<file path="config.mk">
export PLATFORM = asap7
export DESIGN_NAME = temporizador_multi
export DESIGN_NICKNAME = d
export VERILOG_FILES = /design/src/rtl/temporizador_pkg.sv /design/src/rtl/temporizador_multi_tick_gen.sv /design/src/rtl/temporizador_multi.sv
export SDC_FILE = /design/constraint.sdc
export NUM_CORES = 1
export LEC_CHECK = 0
export BUFFER_PORTS_ARGS = -buffer_cell BUFx2_ASAP7_75t_R
export CORE_MARGIN = 1.2
export CORE_UTILIZATION = 43
export CORNER = WC
export DETAILED_ROUTE_END_ITERATION = 16
export PLACE_DENSITY = 0.76
export RECOVER_POWER = 100
export SYNTH_ARGS = -nofsm -noshare
export SYNTH_HDL_FRONTEND = slang
export SYNTH_HIERARCHICAL = 1
export SYNTH_MINIMUM_KEEP_SIZE = 0
export SYNTH_SLANG_ARGS = --single-unit
</file>
<file path="constraint.sdc">
# times in ps, capacitances in fF
create_clock -name clk_100MHz -period 455 [get_ports clk_100MHz]
set_input_delay 68.25 -clock clk_100MHz [delete_from_list [all_inputs] [get_ports clk_100MHz]]
set_output_delay 68.25 -clock clk_100MHz [all_outputs]
set_load 5 [all_outputs]
</file>
<file path="src/rtl/temporizador_pkg.sv">
// Shared types and helpers for the multi-channel timer.
package temporizador_pkg;

    typedef enum logic [1:0] {
        IDLE = 2'b00,
        RUN  = 2'b01,
        HOLD = 2'b10
    } state_t;

    // Bits needed to hold values 0..n-1 (at least 1).
    function automatic int unsigned clog2(input int unsigned n);
        int unsigned r;
        r = 1;
        for (int i = 0; i < 32; i++) begin
            if (((n - 1) >> i) != 0) begin
                r = i + 1;
            end
        end
        return r;
    endfunction

endpackage

</file>
<file path="src/rtl/temporizador_multi_tick_gen.sv">
// Free-running prescaler producing a one-cycle tick every PRESCALE cycles.
module tick_gen
    import temporizador_pkg::*;
#(
    parameter int unsigned PRESCALE = 100000000
) (
    input  logic clk_100MHz,
    input  logic rst_n,
    output logic tick
);

    localparam int unsigned PW = clog2(PRESCALE);
    localparam logic [PW-1:0] LAST     = PW'(PRESCALE - 1);
    localparam logic [PW-1:0] PRE_LAST = PW'(PRESCALE - 2);

    logic [PW-1:0] presc;

    // tick is registered one cycle ahead so it is high while presc sits at LAST
    always_ff @(posedge clk_100MHz) begin
        if (!rst_n) begin
            presc <= '0;
            tick  <= 1'b0;
        end else begin
            presc <= (presc == LAST) ? '0 : presc + PW'(1);
            tick  <= (presc == PRE_LAST);
        end
    end

endmodule

</file>
<file path="src/rtl/temporizador_multi.sv">
// Multi-channel down-counting timer sharing one seconds-tick prescaler.
module temporizador_multi
    import temporizador_pkg::*;
#(
    parameter int unsigned CHANNELS = 3,
    parameter int unsigned WIDTH    = 8,
    parameter int unsigned PRESCALE = 100000000
) (
    input  logic                      clk_100MHz,
    input  logic                      rst_n,
    input  logic [CHANNELS*WIDTH-1:0] value,
    input  logic [CHANNELS-1:0]       start_timer,
    input  logic [CHANNELS-1:0]       cancel,
    input  logic [CHANNELS-1:0]       pause,
    output logic [CHANNELS-1:0]       t_expired,
    output logic [CHANNELS-1:0]       on,
    output logic [CHANNELS-1:0]       counting,
    output logic [CHANNELS*WIDTH-1:0] counter,
    output logic                      tick
);

    tick_gen #(.PRESCALE(PRESCALE)) u_tick_gen (
        .clk_100MHz (clk_100MHz),
        .rst_n      (rst_n),
        .tick       (tick)
    );

    for (genvar i = 0; i < int'(CHANNELS); i++) begin : g_ch
        state_t           state, state_next;
        logic [WIDTH-1:0] cnt, cnt_next, load;
        logic             exp_q, exp_next, on_q, counting_q;

        assign load = value[i*WIDTH +: WIDTH];

        // Priority: cancel > start_timer > pause > tick
        always_comb begin
            state_next = state;
            cnt_next   = cnt;
            exp_next   = 1'b0;
            if (cancel[i]) begin
                state_next = IDLE;
                cnt_next   = '0;
            end else if (start_timer[i]) begin
                if (load == '0) begin
                    state_next = IDLE;
                    cnt_next   = '0;
                    exp_next   = 1'b1;
                end else begin
                    cnt_next   = load;
                    state_next = pause[i] ? HOLD : RUN;
                end
            end else begin
                case (state)
                    RUN: begin
                        if (pause[i]) begin
                            state_next = HOLD;
                        end else if (tick) begin
                            if (cnt <= WIDTH'(1)) begin
                                state_next = IDLE;
                                cnt_next   = '0;
                                exp_next   = 1'b1;
                            end else begin
                                cnt_next = cnt - WIDTH'(1);
                            end
                        end
                    end
                    HOLD: begin
                        if (!pause[i]) begin
                            state_next = RUN;
                        end
                    end
                    default: begin
                        state_next = IDLE;
                    end
                endcase
            end
        end

        always_ff @(posedge clk_100MHz) begin
            if (!rst_n) begin
                state      <= IDLE;
                cnt        <= '0;
                exp_q      <= 1'b0;
                on_q       <= 1'b0;
                counting_q <= 1'b0;
            end else begin
                state      <= state_next;
                cnt        <= cnt_next;
                exp_q      <= exp_next;
                on_q       <= (state_next != IDLE);
                counting_q <= (state_next == RUN);
            end
        end

        assign t_expired[i]                = exp_q;
        assign on[i]                       = on_q;
        assign counting[i]                 = counting_q;
        assign counter[i*WIDTH +: WIDTH]   = cnt;
    end

endmodule

</file>
<file path="asap7_excerpts/config.mk">
# Some lines of asap7/config.mk
# The design's config.mk overrides what is set with ?=.
export DONT_USE_CELLS          = *x1p*_ASAP7* *xp*_ASAP7*
export DONT_USE_CELLS          += SDF* ICG*
export MIN_ROUTING_LAYER       ?= M2
export MIN_CLK_ROUTING_LAYER   ?= M4
export MAX_ROUTING_LAYER       ?= M7
</file>
<file path="asap7_excerpts/tech.lef">
# Some lines of asap7/lef/asap7_tech_1x_201209.lef
LAYER M1
  TYPE ROUTING ;
  DIRECTION VERTICAL ;
  PITCH 0.036 ;
  WIDTH 0.018 ;
END M1
LAYER M2
  TYPE ROUTING ;
  DIRECTION HORIZONTAL ;
  WIDTH 0.018 ;
  PITCH 0.045 0.036 ;
END M2
LAYER M3
  TYPE ROUTING ;
  DIRECTION VERTICAL ;
  PITCH 0.036 ;
  WIDTH 0.018 ;
END M3
LAYER M4
  TYPE ROUTING ;
  DIRECTION HORIZONTAL ;
  PITCH 0.048 ;
  WIDTH 0.024 ;
END M4
LAYER M5
  TYPE ROUTING ;
  DIRECTION VERTICAL ;
  PITCH 0.048 ;
  WIDTH 0.024 ;
END M5
LAYER M6
  TYPE ROUTING ;
  DIRECTION HORIZONTAL ;
  PITCH 0.064 ;
  WIDTH 0.032 ;
END M6
LAYER M7
  TYPE ROUTING ;
  DIRECTION VERTICAL ;
  PITCH 0.064 ;
  WIDTH 0.032 ;
  TYPE ROUTING ;
  DIRECTION VERTICAL ;
END M7
# Some lines of asap7/lef/asap7sc7p5t_28_R_1x_220121a.lef
SITE asap7sc7p5t
  CLASS CORE ;
  SIZE 0.054 BY 0.270 ;
END asap7sc7p5t
</file>
<file path="asap7_excerpts/setRC.tcl">
# Some lines of asap7/setRC.tcl
# Resistance in kohm and capacitance in fF, per um of wire. Final timing uses extracted values instead.
set_layer_rc -layer M2 -resistance 4.62311E-02 -capacitance 1.84542E-01
set_layer_rc -layer M3 -resistance 3.63251E-02 -capacitance 1.53955E-01
set_layer_rc -layer M4 -resistance 2.03083E-02 -capacitance 1.89434E-01
set_layer_rc -layer M5 -resistance 1.93005E-02 -capacitance 1.71593E-01
set_layer_rc -layer M6 -resistance 1.18619E-02 -capacitance 1.76146E-01
set_layer_rc -layer M7 -resistance 1.25311E-02 -capacitance 1.47030E-01
set_wire_rc -signal -resistance 3.23151E-02 -capacitance 1.73323E-01
set_wire_rc -clock -resistance 5.13971E-02 -capacitance 1.44549E-01
</file>
<file path="asap7_excerpts/cells.lib">
/* An excerpt, not the whole library; the values are those that the flow read. It holds, for a
   selection of cell families, the type with the most total area after synthesis of run 1. Some
   cells of the worst setup path after layout of run 1 are included. Some of that path's arcs have
   their delay table, with only the index points near the path's slews and loads. The other tables
   are samples, cut to their first index points. All files have the units and conditions of the
   first. Everything else is left out. */
/* asap7/lib/NLDM/asap7sc7p5t_INVBUF_RVT_SS_nldm_220122.lib.gz */
library (asap7sc7p5t_INVBUF_RVT_SS_nldm_211120) {
  delay_model : table_lookup;
  capacitive_load_unit (1,ff);
  leakage_power_unit : "1pW";
  time_unit : "1ps";
  voltage_unit : "1V";
  input_threshold_pct_fall : 50;
  input_threshold_pct_rise : 50;
  nom_temperature : 100;
  nom_voltage : 0.63;
  output_threshold_pct_fall : 50;
  output_threshold_pct_rise : 50;
  slew_lower_threshold_pct_fall : 10;
  slew_lower_threshold_pct_rise : 10;
  slew_upper_threshold_pct_fall : 90;
  slew_upper_threshold_pct_rise : 90;
  operating_conditions (PVT_0P63V_100C) {
    process : 1;
    temperature : 100;
    voltage : 0.63;
  }
  cell (INVx1_ASAP7_75t_R) {
    area : 0.04374;
    leakage_power () {
      value : 707.158;
    }
    pin (Y) {
      direction : output;
      function : "!A";
    }
    pin (A) {
      direction : input;
      capacitance : 0.578766;
      rise_capacitance : 0.578766;
      fall_capacitance : 0.578112;
    }
  }
}
/* asap7/lib/NLDM/asap7sc7p5t_OA_RVT_SS_nldm_211120.lib.gz */
library (asap7sc7p5t_OA_RVT_SS_nldm_211120) {
  cell (OA211x2_ASAP7_75t_R) {
    area : 0.11664;
    leakage_power () {
      value : 2244.72;
    }
    pin (Y) {
      direction : output;
      function : "(A1 * B * C) + (A2 * B * C)";
    }
    pin (A1) {
      direction : input;
      capacitance : 0.452518;
      rise_capacitance : 0.450054;
      fall_capacitance : 0.452518;
    }
    pin (A2) {
      direction : input;
      capacitance : 0.481403;
      rise_capacitance : 0.481403;
      fall_capacitance : 0.480953;
    }
    pin (B) {
      direction : input;
      capacitance : 0.364942;
      rise_capacitance : 0.364942;
      fall_capacitance : 0.359935;
    }
    pin (C) {
      direction : input;
      capacitance : 0.375156;
      rise_capacitance : 0.375156;
      fall_capacitance : 0.368269;
    }
  }
}
/* asap7/lib/NLDM/asap7sc7p5t_SEQ_RVT_SS_nldm_220123.lib */
library (asap7sc7p5t_SEQ_RVT_SS_nldm_220123) {
  lu_table_template (delay_template_7x7) {
    variable_1 : input_net_transition;
    variable_2 : total_output_net_capacitance;
  }
  power_lut_template (passive_power_template_7x1) {
    variable_1 : input_transition_time;
  }
  cell (DFFHQNx1_ASAP7_75t_R) {
    area : 0.2916;
    leakage_power () {
      value : 3148.24;
    }
    pin (QN) {
      direction : output;
      function : "IQN";
      timing () {
        related_pin : "CLK";
        timing_sense : non_unate;
        timing_type : rising_edge;
        cell_fall (delay_template_7x7) {
          index_1 ("20, 40");
          index_2 ("0.72, 1.44, 2.88");
          values ( \
            "74.375, 82.6789, 95.7604", \
            "81.2066, 89.5065, 102.591" \
          );
        }
      }
    }
    pin (CLK) {
      direction : input;
      capacitance : 0.446638;
      rise_capacitance : 0.446567;
      fall_capacitance : 0.446638;
      internal_power () {
        when : "(!D * !QN)";
        fall_power (passive_power_template_7x1) {
          index_1 ("5, 10, 20");
          values ( \
            "0.451302, 0.449199, 0.445102" \
          );
        }
      }
    }
    pin (D) {
      direction : input;
      capacitance : 0.524726;
      rise_capacitance : 0.524726;
      fall_capacitance : 0.518657;
    }
    ff (IQN,IQNN) {
      clocked_on : "CLK";
      next_state : "!D";
    }
  }
}
/* asap7/lib/NLDM/asap7sc7p5t_SIMPLE_RVT_SS_nldm_211120.lib.gz */
library (asap7sc7p5t_SIMPLE_RVT_SS_nldm_211120) {
  lu_table_template (delay_template_7x7_x1) {
    variable_1 : input_net_transition;
    variable_2 : total_output_net_capacitance;
  }
  power_lut_template (power_template_7x7_x1) {
    variable_1 : input_transition_time;
    variable_2 : total_output_net_capacitance;
  }
  cell (AND3x1_ASAP7_75t_R) {
    area : 0.08748;
    leakage_power () {
      value : 1507.8;
    }
    pin (Y) {
      direction : output;
      function : "(A * B * C)";
      timing () {
        related_pin : "C";
        timing_sense : positive_unate;
        timing_type : combinational;
        cell_rise (delay_template_7x7_x1) {
          index_1 ("10, 20, 40");
          index_2 ("0.72, 1.44");
          values ( \
            "35.3801, 41.2775", \
            "37.4584, 43.3285", \
            "41.2338, 47.1267" \
          );
        }
      }
      internal_power () {
        related_pin : "C";
        rise_power (power_template_7x7_x1) {
          index_1 ("5, 10, 20");
          index_2 ("0.72, 1.44, 2.88");
          values ( \
            "0.080771, 0.0837725, 0.0868587", \
            "0.0788434, 0.0817782, 0.0848613", \
            "0.0761583, 0.0789073, 0.0819242" \
          );
        }
      }
    }
    pin (A) {
      direction : input;
      capacitance : 0.548668;
      rise_capacitance : 0.547046;
      fall_capacitance : 0.548668;
    }
    pin (B) {
      direction : input;
      capacitance : 0.511133;
      rise_capacitance : 0.511133;
      fall_capacitance : 0.501984;
    }
    pin (C) {
      direction : input;
      capacitance : 0.510343;
      rise_capacitance : 0.510343;
      fall_capacitance : 0.499426;
    }
  }
  cell (NAND2x1_ASAP7_75t_R) {
    area : 0.08748;
    pin (Y) {
      direction : output;
      function : "(!A) + (!B)";
      timing () {
        related_pin : "B";
        timing_sense : negative_unate;
        timing_type : combinational;
        cell_rise (delay_template_7x7_x1) {
          index_1 ("20, 40, 80");
          index_2 ("0.72, 1.44");
          values ( \
            "17.548, 22.3197", \
            "23.1055, 29.3877", \
            "30.7731, 39.3122" \
          );
        }
      }
    }
    pin (A) {
      direction : input;
      capacitance : 0.924899;
      rise_capacitance : 0.924899;
      fall_capacitance : 0.89242;
    }
    pin (B) {
      direction : input;
      capacitance : 0.924444;
      rise_capacitance : 0.924352;
      fall_capacitance : 0.924444;
    }
  }
  cell (OR4x1_ASAP7_75t_R) {
    area : 0.10206;
    leakage_power () {
      value : 1032.95;
    }
    pin (Y) {
      direction : output;
      function : "(A) + (B) + (C) + (D)";
      timing () {
        related_pin : "B";
        timing_sense : positive_unate;
        timing_type : combinational;
        cell_fall (delay_template_7x7_x1) {
          index_1 ("40, 80");
          index_2 ("0.72, 1.44");
          values ( \
            "60.2463, 66.5584", \
            "68.0551, 74.5163" \
          );
        }
      }
    }
    pin (A) {
      direction : input;
      capacitance : 0.553988;
      rise_capacitance : 0.553988;
      fall_capacitance : 0.55117;
    }
    pin (B) {
      direction : input;
      capacitance : 0.50988;
      rise_capacitance : 0.503481;
      fall_capacitance : 0.50988;
    }
    pin (C) {
      direction : input;
      capacitance : 0.505853;
      rise_capacitance : 0.497947;
      fall_capacitance : 0.505853;
    }
    pin (D) {
      direction : input;
      capacitance : 0.524946;
      rise_capacitance : 0.515291;
      fall_capacitance : 0.524946;
    }
  }
}
</file>
## Yosys cells after proc, flatten, opt, wreduce, memory -nomap -nowiden

Index checks and enable logic that the tools add are counted.

| word-level totals | value |
|---|---|
| bits of input ports | 35 |
| flip-flop bits (word level) | 67 |
| output and inout port bits | 34 |

| operators by class | value |
|---|---|
| multiplexer cells | 63 |
| equality and inequality tests | 14 |
| magnitude comparators | 3 |
| bitwise operators | 1 |
| reduce and logical (&&, ||, !) cells | 19 |
| add/sub/neg operators | 4 |

Operator list:

| cell | number |
|---|---|
| 8-bit 2-to-1 mux | 18 |
| 27-bit equality test (second input constant) | 2 |
| 2-bit 2-to-1 mux | 24 |
| 27-bit by 1-bit adder with 27-bit output (second input constant) | 1 |
| 8-bit by 1-bit <= comparator with 1-bit output (second input constant) | 3 |
| 8-bit logical NOT | 3 |
| 8-bit by 1-bit subtractor with 8-bit output (second input constant) | 3 |
| 1-bit 2-to-1 mux | 18 |
| 2-bit nonzero test | 9 |
| 2-bit by 1-bit equality test with 1-bit output (second input constant) | 6 |
| 2-bit one-hot mux with 2 select lines | 3 |
| 3-bit AND reduction | 3 |
| 2-bit OR reduction | 4 |
| 2-bit equality test (second input constant) | 3 |
| 2-bit != test (second input constant) | 3 |
| 1-bit inverter | 1 |

## Longest topological paths before layout

Gate-level depths: netlist of run 1.

| logic depth | value |
|---|---|
| word-level depth | 8 |
| gate-level depth with buffers | 8 |
| depth with buffers taken out | 5 |

## Cells and area by module

The synthesis of run 1 kept the hierarchy.

Modules (own cells, without submodules):

| module | area each (um2) | times used | cells each |
|---|---|---|---|
| temporizador_multi | 33.971 | 1 | 284 |
| tick_gen | 18.210 | 1 | 133 |

## Least setup slack after synthesis of run 1

OpenSTA, ideal clock, no wires.

| timing | value |
|---|---|
| path type | register to register |
| start point | reg u_tick_gen.presc[0] |
| end point | reg u_tick_gen.presc[25] |
| arrival time | 441.1 ps |
| stages on the path, launching flop included | 8 |
| path slack | -14.2 ps |
| data required time | 426.8 ps |
| cells stage by stage | DFFHQNx1 OR4x1 BUFx6f OR3x1 BUFx6f OR4x1 XOR2x2 AND2x2 |

| on the way | value |
|---|---|
| longest elaborated chain between the ends | 2 |
| elaborated cells on any way between the ends | 3 |
| those cells by class | add/sub: 1; eq/ne: 1; reduce/logical: 1 |

RTL lines:

| item | line | text |
|---|---|---|
| start, declared | temporizador_multi_tick_gen.sv:16 | `logic [PW-1:0] presc;` |
| start signal, assigned | temporizador_multi_tick_gen.sv:24 | `presc <= (presc == LAST) ? '0 : presc + PW'(1);` |
| branches (longest 2 deep; another with 27-bit by 1-bit adder with 27-bit output) | - |  |

Several ways; the timed one is not identified.
A chain may end at the register's enable or synchronous reset.

## Final worst setup path of run 1

| timing | value |
|---|---|
| start point | reg u_tick_gen.presc[5] |
| end point | reg u_tick_gen.presc[15] |

Same word-level chain as after synthesis.

## Use of the excerpt's cells after synthesis of run 1

Cells by type:

| cell | number | area (um2) |
|---|---|---|
| DFFHQNx1 | 64 | 18.662 |
| AND3x1 | 36 | 3.149 |
| OA211x2 | 21 | 2.449 |
| INVx1 | 52 | 2.274 |
| OR4x1 | 20 | 2.041 |
| NAND2x1 | 19 | 1.662 |
| other types (28) | 205 | 21.943 |
| total | 417 | 52.182 |

## Worst setup path after layout of run 1, arc by arc

With extracted wires. A load is pins plus wire; the timer also models wire resistance, so a delay can differ from the table's value at that load.

| start of the path | value |
|---|---|
| path type | register to register |
| launch clock arrival | 88.9 ps |

Arcs:

| cell | pins | transitions | input wire delay (ps) | slew at the input (ps) | fanout | load capacitance (fF) | arc delay (ps) | output arrival (ps) |
|---|---|---|---|---|---|---|---|---|
| DFFHQNx1 | CLK to QN | rise to fall | 0.0 | 33.3 | 3 | 2.66 | 98.2 | 187.1 |
| OR4x1 | B to Y | fall to fall | 0.1 | 53.2 | 2 | 1.29 | 67.8 | 255.0 |
| OR3x1 | B to Y | fall to fall | 0.1 | 28.7 | 7 | 4.66 | 71.3 | 326.5 |
| BUFx2 | A to Y | fall to fall | 0.6 | 60.0 | 5 | 4.35 | 54.3 | 381.4 |
| OR3x1 | C to Y | fall to fall | 0.3 | 31.1 | 2 | 1.54 | 54.4 | 436.1 |
| NAND2x1 | B to Y | fall to rise | 0.1 | 27.2 | 1 | 0.63 | 18.9 | 455.0 |
| AND3x1 | C to Y | rise to rise | 0.0 | 28.5 | 1 | 0.79 | 39.7 | 494.7 |

| end of the path | value |
|---|---|
| arrival time | 494.8 ps |
| data required time | 523.0 ps |
| path slack | 28.2 ps |

==> results.md, run 1 <==
- Status: finished, final reports clean
- Total routed wirelength: just over 1 mm
- Resized cells post-CTS: 0
- Most frequent cells after synthesis: DFFHQNx1, INVx1, AND3x1, AND2x2, BUFx2
- Setup TNS: 0 ps
- Cell Area, Synth: 52.18 sq um
- Main synth FF type: DFFHQNx1
- GPL Wtd Cong: ~0.53
- Max-Cap Viols: 0
- P_leak: 777.8 nW
- Unrepaired setup endpoints after global routing: no
- Slowest CP cell: DFFHQNx1
- Die width: 13.42 microns
- Setup Fix Bufs, Post-CTS: 0
- F_max: around 2300 MHz
- Worst Tran Pin Value: 104.3 ps
- Crit-path most repeated cell: OR3x1
- Initial DRC count: 78
- Setup violations, final: 0
- Critical Path RT: roughly 520 ps
- Post-synth top area share: a little over a third
- P&R area growth vs syn: 16.18%
- Tot Pwr: just under 0.3 mW
- Antenna Diode Count: 0
- Vias per cell: roughly 6.8
- Sequential-to-total area share from yosys stat: about 36%
- Power share of the clock group: between 30% and 40%
- CP Launch Type: flop
- Max rail drop VDD: roughly 2.6 mV
- Power per standard cell area: 4833 mW/mm^2
- Sequential share of power: a little under half
- Area leader, netlist: DFFHQNx1
- Switching share of power: approximately a quarter
- Overall routing resource usage: 6.972%
- Slew Viols, Final: 0
- Die area: 180.0 sq um
- Async set-reset flop share out of synthesis: 0%
- Via total after detailed routing: roughly 4,000
- Rel. slew slack: between 60% and 70%
- Critical Path AT: just under 500 ps
- Worst-path cell chain: OR4x1, OR3x1, BUFx2, OR3x1, NAND2x1, AND3x1
- TritonCTS clock tree: done
- Clock sinks: 64
- Yosys warns: 33
- Ranking of synthesized cells by area: DFFHQNx1, AND3x1, AND2x2
- DRT Pass-1 Iters: 5
- Total global routing overflow: 0
- Syn Area/Cell: ~0.13 sq um
- Core area: around 120 sq um
- Tmin final: ~430 ps
- Crit-path max FO: 7
- DRT antenna net count: 0
- Final hold violations: 0
- #FFs+latches synth: 64
- CTS Buf Count: 9
- Max Root-Sink Buffers: 2
- Final net count: between 500 and 600
- Syn Nets: ~450
- Root buf cell: BUFx4
- HP Class: primary input to flop
- Fin Hold WS: approximately 13 ps
- Gate power share: between 10% and 20%
- Final Util: 51.21%
- Clock Latency Late Sink: about 91 ps
- Switch Pwr: roughly 0.076 mW
- Clock-pin slew on the worst setup and hold paths: approximately 36 ps
- Clock Skew: 6.459 ps
- Largest net degree at the start of global routing: 19
- Port Buffers: 68
- Vias in the first global route: about 3,800
- Post-DP HPWL: between 700 and 800 microns
- Critical path class: flop to flop
- Worst setup EP type: flop
- First-pass GRT wire length: 1.682 mm
- P_int: approximately 0.22 mW
- Die Ht: 13.42 microns
- Initial Util: between 40% and 50%
- Crit-path max cell delay: about 98 ps
- Share of layout cells above drive strength 1: just over 40%
- Count leader, synth: DFFHQNx1
- Num ports: about 70
- CTS H-tree depth: 3
- DR WL/cell: between 1.5 and 2 microns
- Hold bufs inserted after CTS: 0
- Cells after Synth: 417
- Fin crit share: 93.80%
- Fillers: between 600 and 700
- Placed Area: slightly below 60 sq um
- Post-route DRC: 0
- Finished Cell Area: between 60 and 70 sq um
- Distinct cells, synth: 34
- Rows: 40
## kinds of logic after synthesis
logic type / Yosys count / share of synthesized area [%]
simple gates: 176 / 31.91
buf+inv: 83 / 8.941
compound gates: 80 / 19.08
flops: 64 / 35.76
xor+xnor: 14 / 4.303
## worst max-delay path, delay by kind of cell (launching register included)
family,cells,cell delay (ps)
DFF,1,98
and+or+nand+nor,5,252
buffers and inverters,1,54
## registers in the layout, summed over array words and instances, names as in the netlist
register          cells
g_ch.counting_q       1
g_ch.state            5
g_ch.exp_q            3
g_ch.on_q             3
u_tick_gen/tick       1
u_tick_gen/presc     27
g_ch.cnt             24
## path summary, 6_finish.rpt
check             cells past startpoint                    to            startpoint  slack, ps
hold / removal                        2      g_ch[2].state[1]              pause[2]         13
setup / recovery                      6  u_tick_gen/presc[15]   u_tick_gen/presc[5]         28
hold reg to reg                       1  u_tick_gen/presc[20]  u_tick_gen/presc[20]         98
setup reg to reg                      6  u_tick_gen/presc[15]   u_tick_gen/presc[5]         28
## cell type report
class	count	area, sq um	share of cell area [%]
Multi-Input combinational cell	270	28.68	47.31
Tap cell	80	2.333	3.848
Clock buffer	12	1.764	2.910
Sequential cell	64	18.66	30.78
Inverter	56	2.479	4.089
Timing Repair Buffer	87	6.342	10.46
Clock inverter	4	0.3645	0.6013
## power by group through the flow
stage	sequential [mW]	clock (mW)	combinational [mW]
2_1_floorplan	0.142	0	0.0306
3_3_place_gp	0.142	0	0.0403
3_5_place_dp	0.142	0	0.0406
4_1_cts	0.137	0.116	0.0408
5_1_grt	0.137	0.121	0.0427
6_report	0.137	0.115	0.0407
## per-stage QoR
| stage | worst slack, ps | instances |
|---|---|---|
| after floorplan | -11.81 | 417 |
| after global placement | 39.48 | 557 |
| after detailed placement | 31.24 | 557 |
| after CTS | 28.60 | 573 |
| after global routing | 17.67 | 573 |
| final | 28.21 | 573 |
## routing by layer
metal / vias up / GRT usage, % / wire length (microns)
M3: 193 / 13.44 / 475
M4: 42 / 2.154 / 102
M6: 0 / 0 / 0
M7: - / 0 / 0
M2: 2044 / 15.50 / 390
M1: 1606 / - / -
M5: 0 / 3.099 / 47
## placed cells by master (no fill, tap or decap), types with 9 or more instances in the layout
master,count
AND3x1,36
OR4x1,20
DFFHQNx1,64
AND4x1,13
INVx1,54
NAND2x1,19
AND2x2,32
NOR2x1,15
OR3x1,19
BUFx2,87
OAI21x1,9
OA211x2,21
BUFx4,9
OA21x2,15
No activity file was read; power rests on OpenSTA's default activity.
==> run 2, diff against run 1 <==
--- a/config.mk
+++ b/config.mk
@@ -8,8 +8,8 @@
 export BUFFER_PORTS_ARGS = -buffer_cell BUFx2_ASAP7_75t_R
 export CORE_MARGIN = 1.2
-export CORE_UTILIZATION = 43
+export CORE_UTILIZATION = 41
 export CORNER = WC
 export DETAILED_ROUTE_END_ITERATION = 16
-export PLACE_DENSITY = 0.76
+export PLACE_DENSITY = 0.73
 export RECOVER_POWER = 100
 export SYNTH_ARGS = -nofsm -noshare
==> constraint.sdc (replaced) <==
# times in ps, capacitances in fF
create_clock -name clk_100MHz -period 455 [get_ports clk_100MHz]
set_input_delay 91 -clock clk_100MHz [delete_from_list [all_inputs] [get_ports clk_100MHz]]
set_output_delay 91 -clock clk_100MHz [all_outputs]
set_load 5 [all_outputs]
==> run 2 against run 1 <==
Effect of this change:
- critical path depth unchanged
- first-iteration DRC count decreased by 35%
- final area shrank 0.67%
- register-to-register slack worse by 4 ps
- core utilization is 2.8 points lower
- critical path type unchanged
- largest cell class unchanged
==> results.md, run 2 (same netlist as run 1, synthesis figures left out) <==
- Resized cells post-CTS: 0 (unchanged)
- Die area: 187.2 sq um (+4.0%)
- CTS Buf Count: 9 (unchanged)
- Initial DRC count: 51 (-35%)
- F_max: 2319 MHz (-1.0%)
- Tmin final: 431.3 ps (+4.494 ps)
- Overall routing resource usage: 6.732% (-0.24 points)
- Setup TNS: 0 ps (unchanged)
- Final std cells w/o fill: 574 (+0.17%)
- Die Ht: 13.68 microns (+2.0%)
- Num ports: 69 (unchanged)
- CTS H-tree depth: 3 (unchanged)
- Max Root-Sink Buffers: 2 (unchanged)
- Clock sinks: 64 (unchanged)
- DRT Pass-1 Iters: 3 (-2)
- Worst setup EP type: flop
- Critical Path AT: 499 ps (+4 ps)
- Initial Util: 41.97% (-2.1 points)
- GPL Wtd Cong: 0.5293 (-0.45%)
- Largest net degree at the start of global routing: 19 (unchanged)
- Total routed wirelength: 1.034 mm (+1.8%)
- Root buf cell: BUFx4
- Share of layout cells above drive strength 1: 40.65% (-0.12 points)
- P&R area growth vs syn: 15.39%
- First-pass GRT wire length: 1.702 mm (+1.2%)
- Rel. slew slack: 66.64% (-0.78 points)
- Die width: 13.68 microns (+2.0%)
- Clock Skew: 7.017 ps (+0.5580 ps)
- P_leak: 765.7 nW (-1.6%)
- Top reg by flops: u_tick_gen/presc
- DR WL/cell: 1.801 microns (+1.6%)
- Finished Cell Area: 60.22 sq um (-0.67%)
- Post-DP HPWL: 779.8 microns (+0.46%)
- Antenna Diode Count: 0 (unchanged)
- Max rail drop VDD: 2.313 mV (-11%)
- Vias per cell: 6.883 (+1.5%)
- Clock Latency Late Sink: 90 ps (about the same)
- Worst Tran Pin Value: 106.8 ps (+2.498 ps)
- CP Launch Type: flop
- Core area: 124.3 sq um (+5.0%)
- Most frequent cells in the layout: BUFx2, DFFHQNx1, INVx1
- TritonCTS clock tree: done
- Final worst slack: 23.72 ps (-4.494 ps)
- Unrepaired setup endpoints after global routing: no
- Critical path class: flop to flop
- Clock-pin slew on the worst setup and hold paths: 34 ps (-3 ps)
- Max reg flops: 27 (unchanged)
- Hold bufs inserted after CTS: 0 (unchanged)
- Slew Viols, Final: 0 (unchanged)
- HP Class: primary input to flop
- Setup violations, final: 0 (unchanged)
- Fin crit share: 94.79% (+0.99 points)
- Placed cells: 558 (+0.18%)
- Fillers: 643 (+5.2%)
- Total global routing overflow: 0 (unchanged)
- Final net count: 522 (-0.19%)
- Placed Area: 58.70 sq um (about the same)
- Power per standard cell area: 4552 mW/mm^2 (-5.8%)
- DRT antenna net count: 0 (unchanged)
- Biggest regs: u_tick_gen/presc x27, g_ch.cnt x24, g_ch.state x5
- Status: finished, final reports clean
- Via total after detailed routing: 3,951 (+1.7%)
- Port Buffers: 68 (unchanged)
- Critical Path RT: 522 ps (about the same)
- Crit-path max FO: 7 (unchanged)
- Final hold violations: 0 (unchanged)
- Fin Hold WS: 36.81 ps (+24.27 ps)
- Max-Cap Viols: 0 (unchanged)
- Rows: 41 (+2.5%)
- Vias in the first global route: 3,796 (+0.32%)
- Setup Slack @ Placement: 29.21 ps (-2.035 ps)
- Post-route DRC: 0 (unchanged)
- Commonest non-fill, non-tap cell in the layout: BUFx2
- Setup Fix Bufs, Post-CTS: 0 (unchanged)
[run 2: changes by cell type in the layout (fill, tap and decap cells not counted), sizes merged]
| cell | before | now |
|---|---|---|
| INV | 60 | 57 |
| BUF | 99 | 101 |
[run 2: worst paths after layout]
check	start	end	slack [ps]	cells past startpoint
max reg2reg	u_tick_gen/presc[6]	u_tick_gen/presc[15]	24	6
min	pause[1]	g_ch[1].state[1]	37	2
min reg2reg	u_tick_gen/presc[23]	u_tick_gen/presc[23]	99	2
max	u_tick_gen/presc[6]	u_tick_gen/presc[15]	24	6
[run 2: area by class of cell]
type                    count  area (sq um)  share of cell area [%]
flip-flops and latches     64         18.66                   30.99
multi-input cells         270         28.68                   47.63
well taps                  82         2.391                   3.971
clock inverters             1       0.07290                  0.1211
repair buffers             86         6.269                   10.41
clock buffers              15         1.662                   2.760
inverters                  56         2.479                   4.116
[run 2: worst max-delay path, stage by stage, from the launching register on]
cell,delay (ps)
DFFHQNx1,98
OR4x1,69
OR3x1,72
BUFx2,55
OR3x1,55
NAND2x1,20
AND3x1,39
[run 2: layer usage]
metal	routed length (microns)	vias up	track usage, %
M1	-	1604	-
M2	427	2092	15.44
M3	482	210	12.68
M4	83	45	2.070
M5	41	0	2.842
M6	0	0	0
M7	0	-	0
[run 2: per-stage QoR]
stage	power (mW)	util (%)
floorplan	0.1728	-
global placement	0.1827	47.21
detailed placement	0.1830	47.21
CTS	0.2756	48.60
global route	0.2817	48.43
finish	0.2741	48.43
[run 2: report_power, final]
part | total (mW) | switching [mW] | internal, mW
clock network | 0.0960 | 0.0463 | 0.0497
logic | 0.0408 | 0.0212 | 0.0190
registers | 0.137 | 0.00307 | 0.134
==> run 3, diff against run 2 <==
- PLACE_DENSITY: 0.73 -> 0.71
- clock period: 455 -> 480 ps (I/O delays scaled with it)
==> run 3 against run 2 <==
Effect of this change:
- wire length fell by 0.39%
- sequential share of layout area rose by 0.28 points
- maximum frequency fell by 2.9%
- die area did not move
- core utilization fell by 0.43 points
- count of clock-buffer cells in the layout did not move
- worst hold slack improved by 4.8 ps
- clock power fell by 3.1%
- via count fell by 0.48%
- combinational power fell by 5.4%
- register-to-register slack improved by 12 ps
- setup slack improved by 12 ps
- highest routed layer unchanged
==> results.md, run 3 (same netlist as run 1, synthesis figures left out) <==
- Die area: 187.2 sq um (unchanged)
- Fin Hold WS: 41.62 ps (+4.806 ps)
- Internal reg-to-reg setup slack: 36 ps (+12 ps)
- Setup Fix Bufs, Post-CTS: 0 (unchanged)
- Rows: 41 (unchanged)
- Max reg flops: 27 (unchanged)
- Vias per cell: 6.947 (+0.93%)
- Reg2reg start: u_tick_gen/presc[12]
- CP Launch Type: flop
- Vias in the first global route: 3,711 (-2.2%)
- Rel. slew slack: 67.71% (+1.1 points)
- Final worst slack: 36.03 ps (+12.31 ps)
- Min-Delay Endpoint: g_ch[0].state[1]
- Multi-input gate area: 28.68 sq um (unchanged)
- Clock Latency Late Sink: 90 ps (about the same)
- Worst Tran Pin Value: 103.3 ps (-3.419 ps)
- CTS H-tree depth: 3 (unchanged)
- Crit-path max cell delay: 98 ps (about the same)
- CTS Buf Count: 9 (unchanged)
- Post-route DRC: 0 (unchanged)
- Crit-path max FO: 8 (+1)
- Hold Crit Depth: 2 (unchanged)
- Critical Path RT: 549 ps (+27 ps)
- Top reg by flops: u_tick_gen/presc
- Total global routing overflow: 0 (unchanged)
- Tmin final: 444.0 ps (+12.69 ps)
- Overall routing resource usage: 6.609% (-0.12 points)
- Clock Skew: 6.147 ps (-0.8700 ps)
- Slowest CP cell: DFFHQNx1
- Largest net degree at the start of global routing: 19 (unchanged)
- F_max: 2252 MHz (-2.9%)
- Resized cells post-CTS: 0 (unchanged)
- Worst r2r dst: u_tick_gen/presc[25]
- Sequential cell area: 18.66 sq um (unchanged)
- Hold_sp: pause[0]
- P&R area growth vs syn: 14.36%
- Post-DP HPWL: 773.1 microns (-0.86%)
- R2R depth: 5 (-1)
- Final Util: 47.99% (-0.43 points)
- Number of buffers and inverters on the critical path: 0 (-1)
- Hold bufs inserted after CTS: 0 (unchanged)
- Fillers: 641 (-0.31%)
- Setup TNS: 0 ps (unchanged)
- Core area: 124.3 sq um (unchanged)
- Critical Path AT: 513 ps (+14 ps)
- Worst setup EP type: flop
- Most frequent cells in the layout: BUFx2, DFFHQNx1, INVx1
- Max-Cap Viols: 0 (unchanged)
- Clock sinks: 64 (unchanged)
- Power per standard cell area: 4388 mW/mm^2 (-3.6%)
- Worst-path cell chain: OR5x1, OR3x1, OR4x1, XOR2x2, AND2x2
- Setup Slack @ Placement: 41.88 ps (+12.68 ps)
- P_leak: 754.9 nW (-1.4%)
- TritonCTS clock tree: done
- Final hold violations: 0 (unchanged)
- Placed cells: 550 (-1.4%)
- Share of layout cells above drive strength 1: 39.67% (-0.98 points)
- Unrepaired setup endpoints after global routing: no
- Initial DRC count: 81 (+59%)
- Total routed wirelength: 1.030 mm (-0.39%)
- Max rail drop VDD: 2.632 mV (+14%)
- Fin crit share: 92.49% (-2.3 points)
- Biggest regs: u_tick_gen/presc x27, g_ch.cnt x24, g_ch.state x5
- Final net count: 514 (-1.5%)
- Slew Viols, Final: 0 (unchanged)
- Die width: 13.68 microns (unchanged)
- DRT antenna net count: 0 (unchanged)
- DRT Pass-1 Iters: 3 (unchanged)
- DR WL/cell: 1.820 microns (+1.0%)
- Final std cells w/o fill: 566 (-1.4%)
- Antenna Diode Count: 0 (unchanged)
- Die Ht: 13.68 microns (unchanged)
- Critical path class: flop to flop
- First-pass GRT wire length: 1.690 mm (-0.71%)
- Via total after detailed routing: 3,932 (-0.48%)
- Root buf cell: BUFx4
- Commonest non-fill, non-tap cell in the layout: BUFx2
- HP Class: primary input to flop
- GPL Wtd Cong: 0.5133 (-3.0%)
- Initial Util: 41.97% (unchanged)
- Clock-pin slew on the worst setup and hold paths: 33 ps (about the same)
- Setup violations, final: 0 (unchanged)
- Port Buffers: 68 (unchanged)
- Num ports: 69 (unchanged)
- Status: finished, final reports clean
- Crit path max-delay family: simple AND/OR/NAND/NOR gates
- Max Root-Sink Buffers: 2 (unchanged)
run 3: cell type report:
type	instances	area share, %
inverters	56	4.153
repair buffers	78	9.528
clock buffers	15	2.859
clock inverters	1	0.1222
multi-input cells	270	48.06
flip-flops and latches	64	31.27
well taps	82	4.007
run 3: how the worst max path moves through the flow:
stage                               from                   end  slack [ps]  cells past startpoint
finish              u_tick_gen/presc[12]  u_tick_gen/presc[25]          36                      5
global route        u_tick_gen/presc[12]  u_tick_gen/presc[25]          24                      5
CTS                 u_tick_gen/presc[12]  u_tick_gen/presc[25]          37                      5
detailed placement  u_tick_gen/presc[12]  u_tick_gen/presc[25]          42                      5
global placement    u_tick_gen/presc[12]  u_tick_gen/presc[25]          45                      5
floorplan            u_tick_gen/presc[0]  u_tick_gen/presc[25]          11                      7
run 3: per-stage QoR:
stage / cell area, sq um / power, mW
finish: 59.68 / 0.2619
CTS: 59.89 / 0.2627
global placement: 58.12 / 0.1731
global route: 59.68 / 0.2688
floorplan: 52.18 / 0.1638
detailed placement: 58.12 / 0.1734
run 3: routing by layer:
metal  global-route usage (%)  share of wire, %  routed length (microns)
M7                          0                 0                        0
M6                          0                 0                        0
M5                      2.244               3.0                       31
M4                      2.815               8.7                       90
M3                      11.92                45                      468
M2                      15.53                43                      439
run 3: power breakdown:
group	internal [mW]	switching, mW	total, mW
combinational	0.0179	0.0201	0.0386
sequential	0.127	0.00303	0.130
clock	0.0496	0.0434	0.0930
